This run uses the IHP SG13G2 PDK with a modified .lib file. The gates' delay, capacitance and power values were changed, so the results differ from those of the original IHP SG13G2. The other PDK files (.lef, .gds, wire RC) are unchanged.

**src/rtl/regfile.sv**
```systemverilog
// RV32 integer register file: 32 x 32-bit, two combinational read ports, one
// synchronous write port, x0 hardwired to zero, optional write-to-read bypass.
module regfile #(
    parameter int unsigned DATA_W = 32,
    parameter int unsigned ADDR_W = 5,
    parameter int unsigned BYPASS = 1
) (
    input  logic              clk,
    input  logic              rst,
    input  logic [ADDR_W-1:0] raddr1,
    input  logic [ADDR_W-1:0] raddr2,
    output logic [DATA_W-1:0] rdata1,
    output logic [DATA_W-1:0] rdata2,
    input  logic              wen,
    input  logic [ADDR_W-1:0] waddr,
    input  logic [DATA_W-1:0] wdata
);

    localparam int unsigned N_ENTRIES = 2 ** ADDR_W;

    logic [DATA_W-1:0] r_mem [N_ENTRIES];
    logic              w_wr_valid;
    logic              w_hit1;
    logic              w_hit2;

    // Entry 0 is never written, so it holds the reset value of zero forever.
    assign w_wr_valid = rst && wen && (waddr != '0);

    always_ff @(posedge clk or negedge rst) begin
        if (!rst) begin
            for (int i = 0; i < int'(N_ENTRIES); i++) begin
                r_mem[i] <= '0;
            end
        end else if (w_wr_valid) begin
            r_mem[waddr] <= wdata;
        end
    end

    // Bypass hits are qualified by w_wr_valid, so x0 and reset never forward.
    assign w_hit1 = (BYPASS != 0) && w_wr_valid && (waddr == raddr1);
    assign w_hit2 = (BYPASS != 0) && w_wr_valid && (waddr == raddr2);

    always_comb begin
        rdata1 = '0;
        rdata2 = '0;
        if (raddr1 != '0) begin
            rdata1 = w_hit1 ? wdata : r_mem[raddr1];
        end
        if (raddr2 != '0) begin
            rdata2 = w_hit2 ? wdata : r_mem[raddr2];
        end
    end

endmodule

```
**config.mk**
```make
export PLATFORM = ihp-sg13g2
export DESIGN_NAME = regfile
export DESIGN_NICKNAME = d
export VERILOG_FILES = /design/src/rtl/regfile.sv
export SDC_FILE = /design/constraint.sdc
export NUM_CORES = 2
export LEC_CHECK = 0
export ABC_AREA = 1
export BUFFER_PORTS_ARGS = -buffer_cell sg13g2_buf_1
export CORE_AREA = 18 18 543 546
export CTS_BUF_LIST = sg13g2_buf_4 sg13g2_buf_8 sg13g2_buf_16
export DETAILED_ROUTE_END_ITERATION = 8
export DIE_AREA = 0 0 561 564
export GPL_TIMING_DRIVEN = 0
export LIB_FILES = /design/modified/sg13g2_stdcell_typ_1p20V_25C.lib
export PLACE_DENSITY = 0.7
export SLEW_MARGIN = 20
export SYNTH_ARGS = -nofsm -noshare
export SYNTH_HDL_FRONTEND = slang
export SYNTH_SLANG_ARGS = --single-unit
```
**constraint.sdc**
```tcl
create_clock -name clk -period 2.33 [get_ports clk]
set_input_delay 0.3495 -clock clk [delete_from_list [all_inputs] [get_ports clk]]
set_output_delay 0.3495 -clock clk [all_outputs]
set_load 0.005 [all_outputs]
```
**ihp-sg13g2_excerpts/config.mk**
```make
# Some lines of ihp-sg13g2/config.mk
# The design's config.mk overrides what is set with ?=.
export DONT_USE_CELLS += \
sg13g2_lgcp_1 \
sg13g2_sighold \
sg13g2_slgcp_1 \
sg13g2_dfrbp_2
export IO_PLACER_V ?= Metal2
export IO_PLACER_H ?= Metal3
export MIN_ROUTING_LAYER    ?= Metal2
export MAX_ROUTING_LAYER    ?= Metal5
```
**ihp-sg13g2_excerpts/tech.lef**
```lef
# Some lines of ihp-sg13g2/lef/sg13g2_tech.lef
LAYER Metal2
  TYPE ROUTING ;
  DIRECTION VERTICAL ;
  PITCH 0.48 ;
  WIDTH 0.20 ;
END Metal2
LAYER Metal3
  TYPE ROUTING ;
  DIRECTION HORIZONTAL ;
  PITCH 0.42 ;
  WIDTH 0.20 ;
END Metal3
LAYER Metal4
  TYPE ROUTING ;
  DIRECTION VERTICAL ;
  PITCH 0.48 ;
  WIDTH 0.20 ;
END Metal4
LAYER Metal5
  TYPE ROUTING ;
  DIRECTION HORIZONTAL ;
  PITCH 0.42 ;
  WIDTH 0.20 ;
END Metal5
# Some lines of ihp-sg13g2/lef/sg13g2_stdcell.lef
SITE CoreSite
  CLASS CORE ;
  SIZE 0.48 BY 3.78 ;
END CoreSite
```
**ihp-sg13g2_excerpts/setRC.tcl**
```tcl
# Some lines of ihp-sg13g2/setRC.tcl
# Resistance in kohm and capacitance in pF, per um of wire. Final timing uses extracted values instead.
set_layer_rc -layer Metal2 -resistance 2.53519E-03 -capacitance 1.69121E-04
set_layer_rc -layer Metal3 -resistance 1.54329E-03 -capacitance 1.82832E-04
set_layer_rc -layer Metal4 -resistance 6.31424E-04 -capacitance 1.66454E-04
set_layer_rc -layer Metal5 -resistance 6.84051E-04 -capacitance 8.57431E-05
set_wire_rc -signal -resistance 2.07259E-03 -capacitance 1.73072E-04
set_wire_rc -clock -resistance 2.48603E-03 -capacitance 1.44812E-04
```
**ihp-sg13g2_excerpts/modified/cells.lib**
```liberty
/* modified .lib: these are not the original PDK's values */
/* An excerpt, not the whole library; the values are the modified ones that the flow read. It holds,
   for a selection of cell families, the type with the most instances after synthesis. Some cells of
   the worst setup path after synthesis are included. Delay tables are given for some arcs of that
   path, cut to the rows and columns near its slews and loads. Further tables are examples, with
   their first few index points only. Everything else is left out. */
/* /design/modified/sg13g2_stdcell_typ_1p20V_25C.lib (modified) */
library (sg13g2_stdcell_typ_1p20V_25C) {
  delay_model : table_lookup;
  capacitive_load_unit (1,pf);
  leakage_power_unit : "1pW";
  time_unit : "1ns";
  voltage_unit : "1V";
  input_threshold_pct_fall : 50;
  input_threshold_pct_rise : 50;
  nom_voltage : 1.2;
  output_threshold_pct_fall : 50;
  output_threshold_pct_rise : 50;
  slew_lower_threshold_pct_fall : 20;
  slew_lower_threshold_pct_rise : 20;
  slew_upper_threshold_pct_fall : 80;
  slew_upper_threshold_pct_rise : 80;
  power_lut_template (POWER_7x7ds1) {
    variable_1 : input_transition_time;
    variable_2 : total_output_net_capacitance;
  }
  lu_table_template (TIMING_DELAY_7x7ds1) {
    variable_1 : input_net_transition;
    variable_2 : total_output_net_capacitance;
  }
  power_lut_template (passive_POWER_7x1ds1) {
    variable_1 : input_transition_time;
  }
  cell (sg13g2_a21oi_1) {
    area : 9.072;
    cell_leakage_power : 154.544;
    pin (Y) {
      direction : "output";
      function : "!((A1*A2)+B1)";
      max_capacitance : 0.3;
      timing () {
        related_pin : "A1";
        timing_sense : negative_unate;
        timing_type : combinational;
        cell_rise (TIMING_DELAY_7x7ds1) {
          index_1 ("0.0186, 0.0966");
          index_2 ("0.001, 0.0234, 0.039");
          values ( \
            "0.0525394, 0.200147, 0.300984", \
            "0.0813655, 0.236501, 0.337813" \
          );
        }
      }
    }
    pin (A1) {
      direction : "input";
      capacitance : 0.00244128;
      rise_capacitance : 0.0024186;
      fall_capacitance : 0.00246396;
    }
    pin (A2) {
      direction : "input";
      capacitance : 0.00247009;
      rise_capacitance : 0.00250761;
      fall_capacitance : 0.00243256;
    }
    pin (B1) {
      direction : "input";
      capacitance : 0.00233141;
      rise_capacitance : 0.00238853;
      fall_capacitance : 0.00227431;
    }
  }
  cell (sg13g2_and2_2) {
    area : 10.8864;
    cell_leakage_power : 521.594;
    pin (X) {
      direction : "output";
      function : "(A*B)";
      max_capacitance : 0.6;
      timing () {
        related_pin : "A";
        timing_sense : positive_unate;
        timing_type : combinational;
        cell_rise (TIMING_DELAY_7x7ds1) {
          index_1 ("0.0186, 0.0966");
          index_2 ("0.001, 0.0468, 0.078");
          values ( \
            "0.0714102, 0.139119, 0.177407", \
            "0.103045, 0.171486, 0.209773" \
          );
        }
      }
    }
    pin (A) {
      direction : "input";
      capacitance : 0.00177705;
      rise_capacitance : 0.00177985;
      fall_capacitance : 0.00177424;
    }
    pin (B) {
      direction : "input";
      capacitance : 0.00178725;
      rise_capacitance : 0.00182799;
      fall_capacitance : 0.00174652;
    }
  }
  cell (sg13g2_buf_8) {
    area : 23.5872;
    cell_leakage_power : 1523.92;
    pin (X) {
      direction : "output";
      function : "A";
      max_capacitance : 2.4;
      timing () {
        related_pin : "A";
        timing_sense : positive_unate;
        timing_type : combinational;
        cell_fall (TIMING_DELAY_7x7ds1) {
          index_1 ("0.0186, 0.0966, 0.174");
          index_2 ("0.001, 0.1872");
          values ( \
            "0.0504326, 0.102867", \
            "0.0801584, 0.133561", \
            "0.0999496, 0.155083" \
          );
        }
      }
    }
    pin (A) {
      direction : "input";
      capacitance : 0.00668131;
      rise_capacitance : 0.0067929;
      fall_capacitance : 0.00656972;
    }
  }
  cell (sg13g2_dfrbpq_1) {
    area : 48.9888;
    cell_leakage_power : 597.304;
    pin (Q) {
      direction : "output";
      function : "IQ";
      max_capacitance : 0.3;
      timing () {
        related_pin : "CLK";
        timing_sense : non_unate;
        timing_type : rising_edge;
        cell_rise (TIMING_DELAY_7x7ds1) {
          index_1 ("0.0186, 0.0966, 0.174");
          index_2 ("0.001, 0.0234");
          values ( \
            "0.117234, 0.166167", \
            "0.145412, 0.194776", \
            "0.164664, 0.213938" \
          );
        }
      }
    }
    pin (CLK) {
      direction : "input";
      capacitance : 0.00204956;
      rise_capacitance : 0.00219732;
      fall_capacitance : 0.00187718;
      internal_power () {
        rise_power (passive_POWER_7x1ds1) {
          index_1 ("0.0186, 0.0966, 0.174");
          values ( \
            "0.0086165, 0.00831519, 0.00833578" \
          );
        }
      }
    }
    pin (D) {
      direction : "input";
      capacitance : 0.00105052;
      rise_capacitance : 0.00104305;
      fall_capacitance : 0.00105799;
    }
    pin (RESET_B) {
      direction : "input";
      capacitance : 0.00376413;
      rise_capacitance : 0.00377148;
      fall_capacitance : 0.003758;
    }
    ff (IQ,IQN) {
      clear : "RESET_B'";
      clocked_on : "CLK";
      next_state : "D";
    }
  }
  cell (sg13g2_inv_1) {
    area : 5.4432;
    cell_leakage_power : 90.0946;
    pin (Y) {
      direction : "output";
      function : "!(A)";
      max_capacitance : 0.3;
    }
    pin (A) {
      direction : "input";
      capacitance : 0.00212191;
      rise_capacitance : 0.00216021;
      fall_capacitance : 0.00208363;
    }
  }
  cell (sg13g2_inv_4) {
    area : 10.8864;
    pin (Y) {
      direction : "output";
      function : "!(A)";
      max_capacitance : 1.2;
      timing () {
        related_pin : "A";
        timing_sense : negative_unate;
        timing_type : combinational;
        cell_rise (TIMING_DELAY_7x7ds1) {
          index_1 ("0.0186, 0.0966");
          index_2 ("0.001, 0.0936");
          values ( \
            "0.0143706, 0.0725923", \
            "0.0267168, 0.109069" \
          );
        }
      }
    }
    pin (A) {
      direction : "input";
      capacitance : 0.00830361;
      rise_capacitance : 0.0084525;
      fall_capacitance : 0.00815465;
    }
  }
  cell (sg13g2_nand2_1) {
    area : 7.2576;
    cell_leakage_power : 152.742;
    pin (Y) {
      direction : "output";
      function : "!(A*B)";
      max_capacitance : 0.3;
    }
    pin (A) {
      direction : "input";
      capacitance : 0.00242418;
      rise_capacitance : 0.00245922;
      fall_capacitance : 0.00238914;
    }
    pin (B) {
      direction : "input";
      capacitance : 0.00250162;
      rise_capacitance : 0.00260067;
      fall_capacitance : 0.00240257;
    }
  }
  cell (sg13g2_nand2_2) {
    area : 10.8864;
    pin (Y) {
      direction : "output";
      function : "!(A*B)";
      max_capacitance : 0.6;
      timing () {
        related_pin : "B";
        timing_sense : negative_unate;
        timing_type : combinational;
        cell_fall (TIMING_DELAY_7x7ds1) {
          index_1 ("0.0186, 0.0966");
          index_2 ("0.001, 0.0468");
          values ( \
            "0.0315274, 0.125194", \
            "0.0539142, 0.159944" \
          );
        }
      }
    }
    pin (A) {
      direction : "input";
      capacitance : 0.00469696;
      rise_capacitance : 0.00477474;
      fall_capacitance : 0.00461919;
    }
    pin (B) {
      direction : "input";
      capacitance : 0.00479903;
      rise_capacitance : 0.00499994;
      fall_capacitance : 0.00459812;
    }
  }
  cell (sg13g2_nor2_1) {
    area : 7.2576;
    cell_leakage_power : 205.65;
    pin (Y) {
      direction : "output";
      function : "!(A+B)";
      max_capacitance : 0.3;
      internal_power () {
        related_pin : "B";
        rise_power (POWER_7x7ds1) {
          index_1 ("0.0186, 0.0966");
          index_2 ("0.001, 0.0234, 0.039");
          values ( \
            "0.0015888, 0.00188597, 0.00188775", \
            "0.00152947, 0.00170581, 0.00173107" \
          );
        }
      }
    }
    pin (A) {
      direction : "input";
      capacitance : 0.00234132;
      rise_capacitance : 0.00231938;
      fall_capacitance : 0.00236327;
    }
    pin (B) {
      direction : "input";
      capacitance : 0.00224768;
      rise_capacitance : 0.00230443;
      fall_capacitance : 0.00219091;
    }
  }
  cell (sg13g2_nor2_2) {
    area : 10.8864;
    pin (Y) {
      direction : "output";
      function : "!(A+B)";
      max_capacitance : 0.3;
      timing () {
        related_pin : "B";
        timing_sense : negative_unate;
        timing_type : combinational;
        cell_fall (TIMING_DELAY_7x7ds1) {
          index_1 ("0.0186, 0.0966, 0.174");
          index_2 ("0.001, 0.0234");
          values ( \
            "0.0156081, 0.0376122", \
            "0.0305203, 0.0687693", \
            "0.0383796, 0.0891626" \
          );
        }
      }
    }
    pin (A) {
      direction : "input";
      capacitance : 0.00446856;
      rise_capacitance : 0.00443335;
      fall_capacitance : 0.00450376;
    }
    pin (B) {
      direction : "input";
      capacitance : 0.00431533;
      rise_capacitance : 0.00442836;
      fall_capacitance : 0.00420228;
    }
  }
  cell (sg13g2_o21ai_1) {
    area : 9.072;
    cell_leakage_power : 288.739;
    pin (Y) {
      direction : "output";
      function : "!((A1+A2)*B1)";
      max_capacitance : 0.3;
      timing () {
        related_pin : "A2";
        timing_sense : negative_unate;
        timing_type : combinational;
        cell_rise (TIMING_DELAY_7x7ds1) {
          index_1 ("0.0186, 0.0966");
          index_2 ("0.001, 0.0234");
          values ( \
            "0.0374296, 0.138473", \
            "0.0562543, 0.161275" \
          );
        }
      }
      internal_power () {
        related_pin : "B1";
        rise_power (POWER_7x7ds1) {
          index_1 ("0.0186, 0.0966, 0.174");
          index_2 ("0.001, 0.0234, 0.039");
          values ( \
            "0.00138091, 0.00179967, 0.00179346", \
            "0.00125586, 0.00160722, 0.00163899", \
            "0.00137676, 0.00148926, 0.00160045" \
          );
        }
      }
    }
    pin (A1) {
      direction : "input";
      capacitance : 0.00249495;
      rise_capacitance : 0.00256349;
      fall_capacitance : 0.0024264;
    }
    pin (A2) {
      direction : "input";
      capacitance : 0.00247204;
      rise_capacitance : 0.00261038;
      fall_capacitance : 0.00233371;
    }
    pin (B1) {
      direction : "input";
      capacitance : 0.00237513;
      rise_capacitance : 0.00244172;
      fall_capacitance : 0.00230853;
    }
  }
  cell (sg13g2_xnor2_1) {
    area : 14.5152;
    cell_leakage_power : 247.354;
    pin (Y) {
      direction : "output";
      function : "!(A^B)";
      max_capacitance : 0.3;
      timing () {
        related_pin : "A";
        timing_sense : non_unate;
        timing_type : combinational;
        cell_rise (TIMING_DELAY_7x7ds1) {
          index_1 ("0.0186, 0.0966");
          index_2 ("0.001, 0.0234");
          values ( \
            "0.0359014, 0.123034", \
            "0.0540789, 0.144265" \
          );
        }
      }
    }
    pin (A) {
      direction : "input";
      capacitance : 0.00522826;
      rise_capacitance : 0.00525913;
      fall_capacitance : 0.0051974;
    }
    pin (B) {
      direction : "input";
      capacitance : 0.00473213;
      rise_capacitance : 0.00475194;
      fall_capacitance : 0.00471232;
    }
  }
}
```
The following results are with the modified .lib, not the original.
# The excerpt's cells in the synthesized netlist
[synth_cell_usage]
columns = ["cell_type", "n", "total_area_um2"]
rows = [
  ["nor2_1", 2150, 15603.8],
  ["o21ai_1", 1672, 15168.4],
  ["dfrbpq_1", 992, 48596.9],
  ["a21oi_1", 545, 4944.2],
  ["nand2_1", 441, 3200.6],
  ["buf_8", 326, 7689.4],
  ["inv_1", 287, 1562.2],
  ["nor2_2", 276, 3004.6],
  ["inv_4", 8, 87.1],
  ["nand2_2", 7, 76.2],
  ["xnor2_1", 6, 87.1],
  ["and2_2", 1, 10.9],
  ["other types (15)", 1228, 15208.3],
  ["total", 7939, 115239.8],
]

# Worst setup path after synthesis, arc by arc
# Ideal clock, no wire load.
[synth_launch]
kind = "input-to-output"
port_arrival_ns = 0.3495
[synth_path_arcs]
columns = ["cell_type", "pins", "edge_in_out", "input_transition_ns", "load_pF", "arc_delay_ns"]
rows = [
  ["buf_16", "A -> X", "fall -> fall", 0.0000, 0.0234, 0.0466],
  ["nor2_2", "A -> Y", "fall -> rise", 0.0158, 0.0122, 0.0567],
  ["nand2_2", "B -> Y", "rise -> fall", 0.0533, 0.0023, 0.0444],
  ["o21ai_1", "A2 -> Y", "fall -> rise", 0.0234, 0.0068, 0.0648],
  ["buf_8", "A -> X", "rise -> rise", 0.0661, 0.0266, 0.0712],
  ["nor2_2", "A -> Y", "rise -> fall", 0.0230, 0.0066, 0.0253],
  ["buf_8", "A -> X", "fall -> fall", 0.0175, 0.0193, 0.0552],
  ["inv_4", "A -> Y", "fall -> rise", 0.0182, 0.0135, 0.0222],
  ["buf_16", "A -> X", "rise -> rise", 0.0184, 0.0429, 0.0514],
  ["buf_16", "A -> X", "rise -> rise", 0.0197, 0.0443, 0.0521],
  ["nor2_2", "B -> Y", "rise -> fall", 0.0200, 0.0042, 0.0191],
  ["nor2_2", "B -> Y", "fall -> rise", 0.0186, 0.0021, 0.0272],
  ["nor2b_2", "B_N -> Y", "rise -> rise", 0.0227, 0.0050, 0.0730],
]
[synth_capture]
t_arrival_ns = 0.9584
required_ns = 1.9805
slack_ns = 1.0221

The following results are with the modified .lib, not the original.
==> flow_summary.ini <==
[outcome]
status = finished with violations
failed_checks = fanout limit, setup timing

[sta]
finClkSkew_ns = 0
fin_ws_ns = -0.138
worst_slew_pin_slew_ns = 0.725
fin_crit_sh_pct = 106
finalHoldWorstSlack_ns = 0.171
relSlewSlack_pct = 71.1
hold_viol_final = 0
rsz0062_at_grt = false
max_freq_mhz = 405
tns_ns = -1.36
drv_fanout = 3
setup_viol = 35
post-route-min-period_ns = 2.47
drv_slew = 0

[floorplan]
taps = 0
die_w_um = 561
fp.dieH_um = 564
core-area_um2 = 276000
io_pins = 114
die_area_um2 = 316000
rows = 139
initial_core_util_pct = 41.8

[layout]
utilization_pct = 47.4
largest_reg_flops = 992
reg_top3 = r_mem (992)
area_growth_pct = 13.5
largest-register = r_mem
drive_gt1_share_pct = 18.7
num-nets-final = 9095

[clocking]
cts_tree = done
cts_root_buf = buf_16
path_clk_slew_ns = 0.02
clockBufferDepth = 4
cts_num_sinks = 992
cts_made_buffers = 173
htreeDepth = 5
cts_hold_buf = 0
clk_latency_ns = 0.31

[worst_setup_path]
arrival_ns = 2.12
r2r-start = r_mem[614]
startpoint_type = input port
cp_max_fo = 8
endpoint_kind = primary output
crit_start = raddr1[1]
crit_required_ns = 1.98
path_class = input port to primary output

[placement]
dp_hpwl_mm = 479
gp_congestion = 0.736
portBuffers = 67
pre_cts_slack_ns = -0.898

[drt]
vias = 76186
wl_metal2_mm = 175
wl_metal4_mm = 142
dr.pass1.iters = 8
drt_wl_total_mm = 585
drc = 0
wl_metal3_mm = 229
route.detailed.wl_per_inst_um = 64.6
drtIter0Drc = 14356
via_per_inst = 8.42
ant_nets = 0

[global_route]
gr-total-overflow = 0
grtUsageTotal_pct = 22.8
antenna_found_initial = 8
grt_pass1_wl_mm = 738
grt_pass1_vias = 65504
grt_max_degree = 17

[logic_synthesis]
avgSynthCellArea_um2 = 14.5
yosys_warnings = 1
synth_cell_type_count = 27
ys_seq_area_share_pct = 42.2
syn_inst = 7939
synth_seq_cells = 992
synth_nets = 7989
netlist_area_um2 = 115000

[power_and_ir_drop]
worst_ir_drop_vdd_uv = 11300
powerDensity_nw_per_um2 = 366
static-leakage-power_nw = 19000
total_power_mw = 47.8

[hold_path]
hp-start = wdata[25]
holdCritPathClass = input port to flip-flop

[flow_run]
max-cap-violations = 0
==> worst max-delay path, cell delays in order <==
cell and delay [ns]:
buf_8 0.07, inv_8 0.04, buf_8 0.06, buf_2 0.18
buf_8 0.12, buf_2 0.18, buf_2 0.18, nor3_1 0.08
nor3_1 0.33, nor2_1 0.15, nor2_1 0.07, nor2b_1 0.04
nor2b_2 0.14, buf_1 0.10
==> cell families (layout without fill, tap and decap cells) <==
family          count (synthesis)  count (layout)  synth area share [%]
other cells                     0               5                     0
simple gates                 3305            3305                  22.6
xor+xnor                       10              10                 0.126
flops                         992             992                  42.2
compound gates               2550            2550                  21.6
buf+inv                      1082            2190                  13.5
==> path summary, 6_finish.rpt <==
kind,end,depth (start not counted),slack [ns]
max,rdata1[11],14,-0.14
min,r_mem[153],3,0.17
max reg2reg,r_mem[614],2,1.86
min reg2reg,r_mem[553],2,0.22
max in group asynchronous,r_mem[252],6,1.05
min in group asynchronous,r_mem[682],2,0.47
==> layout make-up <==
| class | count | area (um2) |
|---|---|---|
| repair buffers | 931 | 7090 |
| flip-flops and latches | 992 | 48600 |
| diodes | 5 | 27.2 |
| clock buffers | 177 | 8030 |
| inverters | 305 | 1770 |
| multi-input cells | 5865 | 51500 |
| fillers | 16169 | 145000 |
| plain buffers | 777 | 13800 |
==> synth_stat cells (all sizes together) <==
cell | n | area (um2)
nor2 | 2426 | 18600
dfrbpq | 992 | 48600
nor2b | 84 | 813
nand3 | 84 | 762
xnor2 | 6 | 87.1
xor2 | 4 | 58.1
inv | 305 | 1770
and2 | 1 | 10.9
nand2b | 4 | 36.3
o21ai | 1672 | 15200
nor3 | 256 | 2470
nand2 | 448 | 3280
a21oi | 878 | 9780
nand4 | 2 | 21.8
buf | 777 | 13800
==> timing repair <==
item / 4_1_cts / 5_1_grt
pin swaps: 12 / 11
setup endpoints to repair: 337 / 38
setup buffers: 0 / 0
resized for setup: 148 / 54
==> per-stage QoR <==
stage / area (um2) / std cells
2_1_floorplan: 115000 / 7939
3_3_place_gp: 116000 / 8006
3_5_place_dp: 122000 / 8871
4_1_cts: 131000 / 9047
5_1_grt: 131000 / 9051
6_report: 131000 / 9052
==> metal layers <==
metal / track usage, % / vias up / part of all wire (%)
Metal3: 34.7 / 9872 / 39
Metal1: - / 29176 / -
Metal2: 41.4 / 34580 / 30
Metal4: 13.7 / 2558 / 24
Metal5: 3.08 / - / 6.5
==> layout by cell type, fill, tap and decap left out <==
cell and n:
nor2_1 2126, o21ai_1 1672, dfrbpq_1 992, buf_1 925, a21oi_1 545, nand2_1 441, a21oi_2 333, buf_8 327
nor2_2 300, inv_1 287, buf_2 227, buf_16 212, nor3_1 197, buf_4 194, nand3_1 84, nor2b_1 70
nor3_2 59, nor2b_2 14, inv_4 8, nand2_2 7, xnor2_1 6, inv_2 6, antennanp 5, xor2_1 4
inv_8 4, nand2b_1 4, nand4_1 2, and2_2 1
==> where the power goes <==
group	total (mW)	switching, mW	internal, mW
combinational	8.12	5.59	2.52
sequential	22.9	1.73	21.2
clock	16.8	5.08	11.7
total	47.8	12.4	35.4
Power figures use the tool's default switching activity.
